==> src/rtl/seg7_scan_decoder.sv <==
// Purpose: receive-side monitor for a multiplexed 8-digit 7-segment bus; decodes digits, assembles frames, flags errors.
// Latency: a bus value held from edge k commits on edge k+STABLE_CYCLES-1; outputs are registered and visible after that edge.
// Backpressure: none. This is a passive observer that never stalls the bus. frame_valid is a one-cycle pulse with no handshake.
//
// Ports:
//   clk, reset       rising-edge clock, asynchronous active-high reset
//   AA[7:0]          active-low anodes (bit i low selects digit i)
//   segment[6:0]     active-low segments {a,b,c,d,e,f,g}
//   clear_err        synchronous clear of the sticky error flags (a same-cycle set wins)
//   digits[31:0]     live decoded nibbles, nibble i at [4i+3:4i]
//   blank[7:0]       digit i last committed with every segment off
//   frame[31:0]      snapshot of digits captured when all 8 digits have committed
//   frame_valid      one-cycle pulse that accompanies a new frame
//   err_multi        sticky: more than one anode was stable-active at a commit
//   err_code         sticky: a stable segment pattern was neither a glyph nor blank
module seg7_scan_decoder #(
  parameter int STABLE_CYCLES = 4
) (
  input  logic        clk,
  input  logic        reset,
  input  logic [7:0]  AA,
  input  logic [6:0]  segment,
  input  logic        clear_err,
  output logic [31:0] digits,
  output logic [7:0]  blank,
  output logic [31:0] frame,
  output logic        frame_valid,
  output logic        err_multi,
  output logic        err_code
);

  localparam int CW = $clog2(STABLE_CYCLES + 1);
  localparam logic [CW-1:0] CNT_MAX = CW'(STABLE_CYCLES);
  localparam logic [CW-1:0] CNT_PRE = CW'(STABLE_CYCLES - 1);

  // Returns {valid, nibble} for an active-high segment pattern.
  function automatic logic [4:0] decode_glyph(input logic [6:0] sn);
    logic [4:0] r;
    case (sn)
      7'h7E:   r = 5'h10;
      7'h30:   r = 5'h11;
      7'h6D:   r = 5'h12;
      7'h79:   r = 5'h13;
      7'h33:   r = 5'h14;
      7'h5B:   r = 5'h15;
      7'h5F:   r = 5'h16;
      7'h70:   r = 5'h17;
      7'h7F:   r = 5'h18;
      7'h7B:   r = 5'h19;
      7'h77:   r = 5'h1A;
      7'h1F:   r = 5'h1B;
      7'h4E:   r = 5'h1C;
      7'h3D:   r = 5'h1D;
      7'h4F:   r = 5'h1E;
      7'h47:   r = 5'h1F;
      default: r = 5'h00;
    endcase
    return r;
  endfunction

  logic [14:0]   prev_q, prev_d;
  logic [CW-1:0] cnt_q, cnt_d;
  logic [31:0]   digits_q, digits_d;
  logic [7:0]    blank_q, blank_d;
  logic [7:0]    seen_q, seen_d;
  logic [31:0]   frame_q, frame_d;
  logic          frame_valid_q, frame_valid_d;
  logic          err_multi_q, err_multi_d;
  logic          err_code_q, err_code_d;

  logic [7:0]  an;
  logic [6:0]  sn;
  logic [14:0] sample;
  logic        same;
  logic        commit;
  logic        multi_hot;
  logic        one_hot;
  logic [2:0]  idx;
  logic [4:0]  glyph;
  logic        set_multi;
  logic        set_code;

  assign an     = ~AA;
  assign sn     = ~segment;
  assign sample = {an, sn};

  always_comb begin
    prev_d        = sample;
    cnt_d         = cnt_q;
    digits_d      = digits_q;
    blank_d       = blank_q;
    seen_d        = seen_q;
    frame_d       = frame_q;
    frame_valid_d = 1'b0;
    set_multi     = 1'b0;
    set_code      = 1'b0;
    idx           = 3'd0;

    same = (sample == prev_q);
    if (same) begin
      cnt_d = (cnt_q == CNT_MAX) ? cnt_q : cnt_q + CW'(1);
    end else begin
      cnt_d = CW'(1);
    end

    // The commit fires only on the step into saturation, so a long hold commits once.
    commit = same && (cnt_q == CNT_PRE);

    // Clearing the lowest set bit leaves something only when two or more anodes are active.
    multi_hot = ((an & (an - 8'd1)) != 8'd0);
    one_hot   = (an != 8'd0) && !multi_hot;
    for (int i = 0; i < 8; i++) begin
      if (an[i]) idx = i[2:0];
    end
    glyph = decode_glyph(sn);

    if (commit) begin
      if (multi_hot) begin
        set_multi = 1'b1;
      end else if (one_hot) begin
        if (sn == 7'h00) begin
          blank_d[idx]               = 1'b1;
          digits_d[{idx, 2'b00} +: 4] = 4'h0;
          seen_d[idx]                = 1'b1;
        end else if (glyph[4]) begin
          blank_d[idx]               = 1'b0;
          digits_d[{idx, 2'b00} +: 4] = glyph[3:0];
          seen_d[idx]                = 1'b1;
        end else begin
          set_code = 1'b1;
        end
      end
      // Frame captures the post-commit digits so the completing digit is included.
      if (seen_d == 8'hFF) begin
        frame_d       = digits_d;
        seen_d        = 8'h00;
        frame_valid_d = 1'b1;
      end
    end

    err_multi_d = set_multi | (err_multi_q & ~clear_err);
    err_code_d  = set_code  | (err_code_q  & ~clear_err);
  end

  always_ff @(posedge clk or posedge reset) begin
    if (reset) begin
      prev_q        <= '0;
      cnt_q         <= '0;
      digits_q      <= '0;
      blank_q       <= 8'hFF;
      seen_q        <= '0;
      frame_q       <= '0;
      frame_valid_q <= 1'b0;
      err_multi_q   <= 1'b0;
      err_code_q    <= 1'b0;
    end else begin
      prev_q        <= prev_d;
      cnt_q         <= cnt_d;
      digits_q      <= digits_d;
      blank_q       <= blank_d;
      seen_q        <= seen_d;
      frame_q       <= frame_d;
      frame_valid_q <= frame_valid_d;
      err_multi_q   <= err_multi_d;
      err_code_q    <= err_code_d;
    end
  end

  assign digits      = digits_q;
  assign blank       = blank_q;
  assign frame       = frame_q;
  assign frame_valid = frame_valid_q;
  assign err_multi   = err_multi_q;
  assign err_code    = err_code_q;

endmodule

==> config.mk <==
export PLATFORM = asap7
export DESIGN_NAME = seg7_scan_decoder
export DESIGN_NICKNAME = d
export VERILOG_FILES = /design/src/rtl/seg7_scan_decoder.sv
export SDC_FILE = /design/constraint.sdc
export NUM_CORES = 1
export LEC_CHECK = 0
export BUFFER_PORTS_ARGS = -buffer_cell BUFx2_ASAP7_75t_R
export CORE_MARGIN = 2
export CORE_UTILIZATION = 52
export CORNER = WC
export DETAILED_ROUTE_END_ITERATION = 7
export HOLD_SLACK_MARGIN = 10.0
export PLACE_DENSITY = 0.76
export SYNTH_ARGS = -nofsm -noshare
export SYNTH_HDL_FRONTEND = slang
export SYNTH_SLANG_ARGS = --single-unit
==> constraint.sdc <==
# times in ps, capacitances in fF
create_clock -name clk -period 800 [get_ports clk]
set_input_delay 160 -clock clk [delete_from_list [all_inputs] [get_ports clk]]
set_output_delay 160 -clock clk [all_outputs]
set_load 0.5 [all_outputs]
# [After elaboration in Yosys (flattened, before gate mapping)]
# Cells that the tools add are included.
[totals] regBits=101 wordCells=96 output_inout_bits=75
[op_classes] reduce_logical=10 n_shift=3 n_mux=35 bitwise_logic=13 n_lt_le_gt_ge=2 n_addsub=3 n_eq_ne=21
[op_table] operator="32-bit 2-to-1 mux" count=4
[op_table] operator="7-bit == test, second input constant" count=12
[op_table] operator="5-bit case mux with 16 select lines" count=1
[op_table] operator="32-bit bitwise mux" count=2
[op_table] operator="8-bit 2-to-1 mux" count=8
[op_table] operator="4-bit by 7-bit variable shift with 32-bit output, first input constant" count=1
[op_table] operator="4-bit by 7-bit variable part select with 32-bit output" count=1
[op_table] operator="4-bit by 7-bit variable part select with 32-bit output, first input constant" count=1
[op_table] operator="3-bit 2-to-1 mux" count=8
[op_table] operator="7-bit by 6-bit == test with 1-bit output, second input constant" count=3
[op_table] operator="8-bit AND" count=2
[op_table] operator="8-bit inverter" count=2
[op_table] operator="8-bit OR" count=2
[op_table] operator="8-bit nonzero test" count=2
[op_table] operator="15-bit == test" count=1
[op_table] operator="1-bit 2-to-1 mux" count=11
[op_table] operator="8-bit == test, second input constant" count=1
[op_table] operator="8-bit by 1-bit subtractor with 8-bit output, second input constant" count=1
[op_table] operator="7-bit by 5-bit == test with 1-bit output, second input constant" count=1
[op_table] operator="7-bit logical NOT" count=1
[op_table] operator="5-bit negator with 7-bit output" count=1
[op_table] operator="7-bit inverter" count=1
[op_table] operator="3-bit by 4-bit < comparator with 1-bit output, second input constant" count=1
[op_table] operator="4-bit AND reduction" count=1
[op_table] operator="13 further kinds" count=18

# [Longest topological paths before layout]
# Gate-level depths: netlist (run 1).
[depth] ltp_word=21 depth_mapped=14

# [Least setup slack after synthesis (run 1)]
# No wires, ideal clock.
[synth_timing] path_type="input port to flip-flop" startpoint="input port segment[1]" endpoint="register frame_q[0] (netlist: frame[0])" stages=13 path_slack_ps=40.6 n_path_buf=4 arrival_time_ps=720.9 setup_time_ps=38.5 path_cell_list="BUFx3 > AND4x2 > AND4x1 > BUFx3 > INVx2 > AND4x2 > BUFx6f > AO21x1 > AO22x2 > OR5x1 > BUFx3 > AO221x1 > OAI21x1"
[synth_between] elab_chain_len=10 elab_cells_between_ends=34 cone_classes="eq/ne: 18; shift: 1; mux: 11; bitwise: 1; reduce/logical: 3"
[synth_rtl] element="start, declared" line="22" rtl="input logic [6:0] segment,"
[synth_rtl] element="7-bit inverter (*)" line="84" rtl="assign sn = ~segment;"
[synth_rtl] element="7-bit == test (tied with other cells)" line="39" rtl="case (sn)"
[synth_rtl] element="5-bit case mux with 16 select lines" line="39"
[synth_rtl] element="8-bit 2-to-1 mux" line="125" rtl="end else if (glyph[4]) begin"
[synth_rtl] element="8-bit 2-to-1 mux" line="121" rtl="if (sn == 7'h00) begin"
[synth_rtl] element="8-bit 2-to-1 mux" line="120" rtl="end else if (one_hot) begin"
[synth_rtl] element="8-bit 2-to-1 mux" line="118" rtl="if (multi_hot) begin"
[synth_rtl] element="8-bit 2-to-1 mux" line="117" rtl="if (commit) begin"
[synth_rtl] element="8-bit == test" line="134" rtl="if (seen_d == 8'hFF) begin"
[synth_rtl] element="2-bit AND reduction (no source line)"
[synth_rtl] element="end signal, assigned" line="162" rtl="frame_q <= frame_d;"
[synth_rtl] element="end, declared" line="66" rtl="logic [31:0] frame_q, frame_d;"
# Every way passes the cells marked *; elsewhere a longest branch is shown, timed or not. The select of a mux whose other input is x is not followed.
# A chain may end at the register's enable or synchronous reset.

# [Worst setup path after layout (run 1)]
[layout_timing] startpoint="input port segment[3]" endpoint="register frame_q[9] (netlist: frame[9])"
# The elaborated chain is that of the path after synthesis.

==> results of run 1 <==
power groups by stage:
| stage | combinational [mW] | sequential (mW) | clock, mW |
|---|---|---|---|
| finish | 0.0199 | 0.0823 | 0.0682 |
| global route | 0.0210 | 0.0823 | 0.0728 |
| CTS | 0.0196 | 0.0823 | 0.0693 |
| detailed placement | 0.0196 | 0.0850 | 0 |
| global placement | 0.0194 | 0.0850 | 0 |
| floorplan | 0.0163 | 0.0854 | 0 |
routing by layer:
| layer | vias to the layer above | GRT usage | part of all wire |
|---|---|---|---|
| M1 | 2183 | - | - |
| M6 | 0 | 0 | 0 |
| M5 | 0 | 0.02636 | 0.040 |
| M3 | 431 | 0.1662 | 0.49 |
| M7 | - | 0 | 0 |
| M4 | 72 | 0.02862 | 0.13 |
| M2 | 3278 | 0.1861 | 0.35 |
through the flow:
stage	utilization	total power, mW	hold WS (ps)	std cells	cell area (um2)
4_1_cts	0.6341	0.1712	69.38	853	95.27
6_report	0.6341	0.1703	73.34	853	95.27
3_3_place_gp	0.6218	0.1043	82.46	838	93.43
5_1_grt	0.6341	0.1761	65.48	853	95.27
3_5_place_dp	0.6218	0.1046	82.95	838	93.43
2_1_floorplan	-	0.1017	78.81	666	85.19
worst max-delay path by stage:
stage          endpoint       start  cells after the start
5_1_grt        frame[9]  segment[3]                     11
4_1_cts        frame[9]  segment[3]                     11
2_1_floorplan  blank[0]       reset                      1
3_5_place_dp   frame[9]  segment[3]                     11
3_3_place_gp   frame[8]  segment[3]                     11
6_report       frame[9]  segment[3]                     11
sequential cells by signal, summed over array words and instances, names as in the netlist:
signal / flops
cnt_q: 3
err_code: 1
frame: 32
frame_valid: 1
prev_q: 15
seen_q: 8
blank: 8
err_multi: 1
digits: 32
cell type report:
class                   count  area [um2]
multi-input cells         327       34.86
clock buffers              13       1.677
tie cells                 101       4.418
flip-flops and latches    101       38.29
well taps                  90       2.624
fillers                   844       54.98
inverters                 104       4.695
repair buffers            115       8.544
clock inverters             2      0.1604
cell families (layout without fill, tap and decap cells):
kind of cell / count (synthesis) / after routing
other: 1 / 101
adder cells (fa/ha/maj): 1 / 1
AO/OA/AOI/OAI: 159 / 159
XOR/XNOR: 17 / 17
buffers and inverters: 137 / 234
AND/OR/NAND/NOR: 150 / 150
flip-flops: 101 / 101
cells in the mapped netlist, types with 7 or more instances:
library cell,count
AO221x1,11
OA21x2,29
AND3x1,18
AND2x2,36
OR2x2,7
AOI21x1,9
OAI22x1,7
AO22x1,9
BUFx3,11
INVx1,98
AND4x1,9
DFFASRHQNx1,101
BUFx2,18
NAND2x1,38
NOR2x1,18
AO32x1,13
AND5x1,7
AOI22x1,10
AO21x1,49
XNOR2x2,15
OAI21x1,11
==> reports/metrics.cfg, run 1 <==
[layout]
final_common_cell = BUFx2
nNetsFinal = 777
drive_gt1_frac = 0.3132
n_antenna_cell = 0
layout_common_cells = 112 x BUFx2, 101 x DFFASRHQNx1, 101 x TIEHIx1
area_delta_synth_final_pct = 17.88

[power]
p_sw_frac = 0.2930
p_per_area_nw_per_um2 = 1788
p_seq_frac = 0.483
leakage_nw = 1065
p_int_mw = 0.1194
clkPwrFrac = 0.400
ir_worst_vdd_mv = 0.7714
power_frac_comb = 0.117
power.switching_mw = 0.04992

[sta]
rsz0062_at_grt = false
post-route-min-period_ps = 692.2
finalHoldViolCount = 0
setup_violations = 0
slew_violations = 0
fin_skew_ps = 7.337
final.setup.worst_slack_ps = 107.8
slew_headroom = 0.3361
tightest_slew_ps = 212.4
fin_setup_tns_ps = 0
fin_crit_sh = 0.8652
fmax_mhz = 1445

[floorplanning]
die_width_um = 16.47
rows = 45
die-area_um2 = 271.1
die_h_um = 16.47
ios = 93
initial_utilization = 0.5379
coreArea_um2 = 150.2

[critical_path]
worst_r2r_path_depth = 10
crit_fanout = 17
cp_cell_sequence = BUFx2 -> NOR2x1 -> AND5x1 -> AO211x2 -> AOI21x1 -> AO21x1 -> AO22x1 -> OR5x1 -> BUFx2 -> AO221x1 -> OAI21x1
r2r-end = frame[9]
critPathLaunchType = input port
arrival_ps = 752
r2r_start = prev_q[2]
cp_top_family = compound AO/OA/AOI/OAI gates
crit_path_frequent_cell = BUFx2
cpMaxStageDelayCell = OR5x1
setup.worst_path.class = in2reg
cp.required_ps = 860
end_kind = flop
ff2ff_setup_slack_ps = 152
critPathBufInv = 2
critPathMaxStageDelay_ps = 94

[drt]
antenna_left = 0
avgRoutedWirePerCell_um = 2.155
wl_m4_um = 230
wl_um = 1838
via_per_inst = 6.992
m3RoutedLength_um = 898
first_pass_iters = 4
dr.first_iter.drc_count = 188
wl_m2_um = 635
vias = 5964
drcViolationCount = 0

[placed_design]
port_buffers = 92
dpl.hpwl_um = 1442
pre_cts_ws_ps = 12.36
gp_congestion = 0.5900

[logic_synthesis]
ys_ff_latch = 101
synth_largest_area_cell = DFFASRHQNx1
yosys.area_share.adder = 0.001624
syn_avg_cell_area_um2 = 0.1428
synth_top_area_frac = 0.4738
ys_top_cells_by_area = DFFASRHQNx1 47%, AO21x1 5.3%, INVx1 5.3%
synth_cells = 566
synth_cell_type_count = 42
synth_compound_area_frac = 0.2219
synth_comb_area_leader = compound AO/OA/AOI/OAI gates
netlist_area_um2 = 80.82
synth_ff_type = DFFASRHQNx1
synth-seq-area-share = 0.4738
yosys_warnings = 1
synthXorXnorAreaFrac = 0.03392
async_flop_share = 1.000
synthSimpleGateAreaFrac = 0.1739

[run_status]
outcome = finished, final reports clean

[hold_path]
min_from = clear_err
worst_hold_path.num_cells = 2
hp-class = in2reg
hold_path_end = err_code

[clock_network]
clkLatencyLatePin_ps = 96
post_cts_resized = 0
htreeDepth = 3
root_buffer = BUFx4
clock-sinks = 101
cts_tree = built
postCtsSetupRepairBufs = 0
cts_hold_buf = 0
cts.path.max_buffers = 2
path_clk_slew_ps = 41
cts_buffers = 9

[global_route]
grt_pass1_wl_um = 2873
overflow = 0
grt_pass1_vias = 5471
grt_max_degree = 54
grt_usage = 0.08337

[flow_run]
drv_cap = 0

Power figures use the tool's default switching activity.
==> inputs of run 2 (changes only) <==
--- a/config.mk
+++ b/config.mk
@@ -5,13 +5,14 @@
 export SDC_FILE = /design/constraint.sdc
 export NUM_CORES = 1
 export LEC_CHECK = 0
+export ABC_AREA = 1
 export BUFFER_PORTS_ARGS = -buffer_cell BUFx2_ASAP7_75t_R
 export CORE_MARGIN = 2
-export CORE_UTILIZATION = 52
+export CORE_UTILIZATION = 54
 export CORNER = WC
 export DETAILED_ROUTE_END_ITERATION = 7
 export HOLD_SLACK_MARGIN = 10.0
-export PLACE_DENSITY = 0.76
+export PLACE_DENSITY = 0.77
 export SYNTH_ARGS = -nofsm -noshare
 export SYNTH_HDL_FRONTEND = slang
 export SYNTH_SLANG_ARGS = --single-unit
==> run 2 against run 1 <==
Compared with the run above:
- final cell count increased by 21%
- first-iteration DRC count down 20%
- register-to-register slack gained 96 ps
- global-route usage is 0.43 points lower
- count of clock-buffer cells in the layout is 2 lower
- sequential power down 3.8%
- wire length up 7.2%
- critical path type unchanged
- critical endpoint is now frame[17]
- largest cell class is now multi-input combinational cells
- largest power group unchanged
==> reports/metrics.cfg, run 2 <==
[placed_design]
port_buffers = 92  ; unchanged
dpl.hpwl_um = 1605  ; +11%
pre_cts_ws_ps = 20.95  ; +8.585 ps
gp_congestion = 0.5854  ; -0.78%

[critical_path]
setup.worst_path.class = in2reg
end_kind = flop
arrival_ps = 750  ; -3 ps
critPathLaunchType = input port
cp.required_ps = 867  ; +7 ps
crit_fanout = 22  ; +5

[logic_synthesis]
ys_top_cells_by_area = DFFASRHQNx1 39%, NOR2x1 11%, NAND2x1 6.5%
ys_ff_latch = 101  ; unchanged
synth_largest_area_cell = DFFASRHQNx1
syn_avg_cell_area_um2 = 0.1309  ; -8.3%
synth_top_area_frac = 0.3921  ; -0.08163
synth-seq-area-share = 0.3921  ; -0.08163
async_flop_share = 1.000  ; unchanged
synth_cells = 746  ; +32%
yosys_warnings = 1  ; unchanged
netlist_area_um2 = 97.64  ; +21%
synth_ff_type = DFFASRHQNx1
netlist_top_cells_count = 132 x INVx1, 124 x NOR2x1, 101 x DFFASRHQNx1
yosysMostFrequentCell = INVx1
synth_cell_type_count = 36  ; -14%

[sta]
setup_violations = 0  ; unchanged
fmax_mhz = 1464  ; +1.4%
rsz0062_at_grt = false
fin_crit_sh = 0.8536  ; -0.01160
final.setup.worst_slack_ps = 117.1  ; +9.282 ps
slew_violations = 0  ; unchanged
slew_headroom = 0.3566  ; +0.02047
finalHoldViolCount = 0  ; unchanged
fin_setup_tns_ps = 0  ; unchanged
post-route-min-period_ps = 682.9  ; -9.282 ps
tightest_slew_ps = 205.9  ; -6.550 ps
fin_skew_ps = 8.901  ; +1.564 ps

[layout]
layout_common_cells = 131 x INVx1, 124 x NOR2x1, 108 x BUFx2
drive_gt1_frac = 0.2092  ; -0.1040
nNetsFinal = 945  ; +22%
fillers = 1004  ; +19%
final_common_cell = INVx1
n_antenna_cell = 0  ; unchanged
area_delta_synth_final_pct = 14.45

[floorplanning]
die-area_um2 = 304.4  ; +12%
rows = 49  ; +8.9%
die_width_um = 17.45  ; +6.0%
die_h_um = 17.45  ; +6.0%
ios = 93  ; unchanged
coreArea_um2 = 177.2  ; +18%
initial_utilization = 0.5511  ; +0.01321

[clock_network]
cts_buffers = 9  ; unchanged
postCtsSetupRepairBufs = 0  ; unchanged
cts.path.max_buffers = 2  ; unchanged
cts_tree = built
htreeDepth = 3  ; unchanged
path_clk_slew_ps = 45  ; +5 ps
post_cts_resized = 0  ; unchanged
clkLatencyLatePin_ps = 100  ; +4 ps
clock-sinks = 101  ; unchanged
root_buffer = BUFx4
cts_hold_buf = 0  ; unchanged

[global_route]
grt_usage = 0.07910  ; -0.004267
grt_pass1_wl_um = 3117  ; +8.5%
overflow = 0  ; unchanged
grt_max_degree = 50  ; -7.4%
grt_pass1_vias = 6039  ; +10%

[drt]
wl_um = 1970  ; +7.2%
first_pass_iters = 4  ; unchanged
avgRoutedWirePerCell_um = 1.913  ; -11%
via_per_inst = 6.478  ; -7.4%
drcViolationCount = 0  ; unchanged
vias = 6672  ; +12%
dr.first_iter.drc_count = 150  ; -20%
antenna_left = 0  ; unchanged

[hold_path]
hp-class = in2reg

[power]
ir_worst_vdd_mv = 0.8880  ; +15%
leakage_nw = 1181  ; +11%
p_per_area_nw_per_um2 = 1546  ; -14%
power_mw = 0.1727  ; +1.4%

[run_status]
outcome = finished, final reports clean

[flow_run]
drv_cap = 0  ; unchanged

[run 2: cell count changes after synthesis, sizes merged, moves of 9 or more]
cell   change
AND2      -20
AND3      -10
AND4       -9
AO21      -10
AO221     -11
AOI21     +40
BUF       +12
INV       +36
NAND2     +40
NOR2     +110
NOR3      +24
OA21      -23
OAI21     +29
[run 2: cells by family after synthesis]
| kind of cell | share of synthesized area |
|---|---|
| AND/OR/NAND/NOR | 0.2764 |
| buffers and inverters | 0.1033 |
| AO/OA/AOI/OAI | 0.1998 |
| flip-flops | 0.3921 |
| XOR/XNOR | 0.02792 |
| other | 0.0004480 |
[run 2: final cells by class]
cell class / count / area, um2 / share of cell area
Timing Repair Buffer: 115 / 8.602 / 0.07697
Tap cell: 98 / 2.858 / 0.02557
Multi-Input combinational cell: 459 / 49.22 / 0.4404
Tie cell: 101 / 4.418 / 0.03953
Sequential cell: 101 / 38.29 / 0.3426
Clock inverter: 5 / 0.6998 / 0.006262
Inverter: 140 / 6.342 / 0.05675
Clock buffer: 11 / 1.327 / 0.01187
[run 2: layer usage]
metal  global-route usage  part of all wire  up-vias  wire (um)
M3                 0.1599              0.49      366        972
M1                      -                 -     2586          -
M6                      0                 0        0          0
M5                0.01634             0.020        0         40
M2                 0.1855              0.39     3664        768
M4                0.02245             0.095       56        188
M7                      0                 0        -          0
[run 2: critical path, stage by stage]
cell	delay, ps
BUFx2	43
NOR2x1	41
NAND2x2	45
NOR2x1	40
NOR2x1	28
NAND2x1	24
NOR2x2	35
NAND2x2	38
OAI21x1	55
OAI21x1	39
NAND3x2	43
BUFx5	80
NOR3x1	42
NOR2x1	20
[run 2: worst paths after layout]
path	start	endpoint	slack [ps]	cells after the start
min in group asynchronous	reset	frame[8]	88	2
max in group asynchronous	reset	blank[5]	502	3
worst min-delay path	clear_err	err_multi	69	2
worst max-delay path	segment[5]	frame[17]	117	14
worst min register to register	cnt_q[2]	cnt_q[2]	87	1
worst max register to register	prev_q[1]	frame[16]	248	12
[run 2: metrics by stage]
stage	hold WS (ps)	area, um2	util	std cells
after floorplan	78.81	102.0	-	846
after global placement	87.71	109.7	0.6193	1014
after detailed placement	86.21	109.7	0.6193	1014
after CTS	66.80	111.8	0.6308	1030
after global routing	63.31	111.8	0.6308	1030
final	69.37	111.8	0.6308	1030
[run 2: report_power, final]
part           total (mW)  internal (mW)  switching (mW)  leakage (nW)
clock              0.0689         0.0273          0.0416          31.4
sequential         0.0792         0.0786        0.000375           231
combinational      0.0246        0.00719          0.0165           919
total               0.173          0.113          0.0585          1180
==> inputs of run 3 (changes only) <==
--- a/config.mk
+++ b/config.mk
@@ -12,6 +12,7 @@
 export CORNER = WC
 export DETAILED_ROUTE_END_ITERATION = 7
 export HOLD_SLACK_MARGIN = 10.0
+export MAX_ROUTING_LAYER = M5
 export PLACE_DENSITY = 0.77
 export SYNTH_ARGS = -nofsm -noshare
 export SYNTH_HDL_FRONTEND = slang
==> run 3 against run 2 <==
Compared with the run above:
- core utilization unchanged
- register-to-register slack worse by 7 ps
- wire length up 1.6%
- hold slack better by 0.14 ps
- sequential power about the same
- first-iteration DRC count up 21%
- die area unchanged
- sequential cell count unchanged
- critical path depth unchanged
- global-route usage up 2.6 points
- fmax down 0.37%
- count of clock-buffer cells in the layout unchanged
- critical endpoint is now frame[19]
==> reports/metrics.cfg, run 3 (synthesized netlist as in run 2, its figures left out) <==
[floorplanning]
coreArea_um2 = 177.2  ; unchanged
die-area_um2 = 304.4  ; unchanged
die_width_um = 17.45  ; unchanged
initial_utilization = 0.5511  ; unchanged
ios = 93  ; unchanged
rows = 49  ; unchanged
die_h_um = 17.45  ; unchanged

[placed_design]
pre_cts_ws_ps = 15.31  ; -5.640 ps
port_buffers = 92  ; unchanged
placed_cell_area_um2 = 109.7  ; unchanged
dpl.hpwl_um = 1614  ; +0.57%
gp_congestion = 0.6514  ; +11%

[power]
ir_worst_vdd_mv = 0.6690  ; -25%
leakage_nw = 1181  ; unchanged
p_per_area_nw_per_um2 = 1549  ; +0.19%

[layout]
area_delta_synth_final_pct = 14.45  ; unchanged
layout_common_cells = 131 x INVx1, 124 x NOR2x1, 108 x BUFx2
finalInstanceArea_um2 = 111.8  ; unchanged
n_antenna_cell = 0  ; unchanged
final_common_cell = INVx1
postLayoutCoreUtil = 0.6308  ; unchanged
drive_gt1_frac = 0.2092  ; unchanged
nNetsFinal = 945  ; unchanged

[critical_path]
cp.required_ps = 868  ; about the same
arrival_ps = 754  ; +4 ps
critPathLaunchType = input port
end_kind = flop
crit_fanout = 22  ; unchanged
setup.worst_path.class = in2reg

[sta]
final.setup.worst_slack_ps = 114.5  ; -2.567 ps
finalHoldViolCount = 0  ; unchanged
fin_skew_ps = 8.491  ; -0.4103 ps
post-route-min-period_ps = 685.5  ; +2.567 ps
setup_violations = 0  ; unchanged
slew_headroom = 0.3585  ; +0.001901
fmax_mhz = 1459  ; -0.37%
rsz0062_at_grt = false
slew_violations = 0  ; unchanged
fin_setup_tns_ps = 0  ; unchanged
fin_crit_sh = 0.8568  ; +0.003209
tightest_slew_ps = 205.3  ; -0.6083 ps

[global_route]
grt_usage = 0.1047  ; +0.02558
overflow = 0  ; unchanged
grt_max_degree = 50  ; unchanged
grt_pass1_vias = 6140  ; +1.7%
grt_pass1_wl_um = 3148  ; +0.99%

[drt]
avgRoutedWirePerCell_um = 1.943  ; +1.6%
first_pass_iters = 4  ; unchanged
vias = 6698  ; +0.39%
drcViolationCount = 0  ; unchanged
antenna_left = 0  ; unchanged
wl_um = 2001  ; +1.6%
via_per_inst = 6.503  ; +0.39%
dr.first_iter.drc_count = 181  ; +21%

[clock_network]
path_clk_slew_ps = 46  ; about the same
clock-sinks = 101  ; unchanged
clkLatencyLatePin_ps = 101  ; about the same
postCtsSetupRepairBufs = 0  ; unchanged
cts_hold_buf = 0  ; unchanged
root_buffer = BUFx4
htreeDepth = 3  ; unchanged
post_cts_resized = 0  ; unchanged
cts_buffers = 9  ; unchanged
cts_tree = built
cts.path.max_buffers = 2  ; unchanged

[hold_path]
hp-class = in2reg

[run_status]
outcome = finished, final reports clean

[flow_run]
drv_cap = 0  ; unchanged

==> run 3: cell counts in the layout (fill, tap and decap cells not counted) <==
Identical to the previous run, type by type.
==> run 3: per-stage QoR <==
| stage | hold slack (ps) | std cells | power, mW |
|---|---|---|---|
| after global routing | 62.28 | 1030 | 0.1784 |
| after detailed placement | 84.10 | 1014 | 0.1064 |
| after floorplan | 78.81 | 846 | 0.1034 |
| final | 69.51 | 1030 | 0.1731 |
| after global placement | 87.68 | 1014 | 0.1062 |
| after CTS | 66.64 | 1030 | 0.1731 |
==> run 3: metal layers <==
metal,wire (um),vias to the layer above,GRT usage
M1,-,2585,-
M2,778,3673,0.1873
M3,985,372,0.1615
M4,185,68,0.02348
M5,52,0,0.01846
M6,0,0,-
M7,0,-,-
==> run 3: cell type report <==
type / instances / area [um2]
flip-flops and latches: 101 / 38.29
clock buffers: 11 / 1.327
tie cells: 101 / 4.418
well taps: 98 / 2.858
fillers: 1003 / 65.42
clock inverters: 5 / 0.6998
inverters: 140 / 6.342
repair buffers: 115 / 8.602
multi-input cells: 459 / 49.22
==> run 3: worst max-delay path, stage by stage <==
cell and delay (ps):
BUFx2 43, NOR2x1 41, NAND2x2 45, NOR2x1 41
NOR2x1 29, NAND2x1 24, NOR2x2 35, NAND2x2 38
OAI21x1 56, OAI21x1 39, NAND3x2 43, BUFx5 80
NOR3x1 43, NOR2x1 20
==> run 3: worst paths after layout <==
path                                  from   endpoint  slack, ps  depth (start not counted)
worst min register to register   err_multi  err_multi         87                          1
worst max-delay path            segment[5]  frame[19]        115                         14
worst max register to register    cnt_q[1]  frame[12]        241                         10
min in group asynchronous            reset  frame[10]         93                          2
max in group asynchronous            reset   blank[5]        515                          3
worst min-delay path             clear_err  err_multi         70                          2
==> run 3: report_power, final <==
group | internal (mW) | switching (mW)
logic | 0.00719 | 0.0165
registers | 0.0786 | 0.000387
clock network | 0.0273 | 0.0420
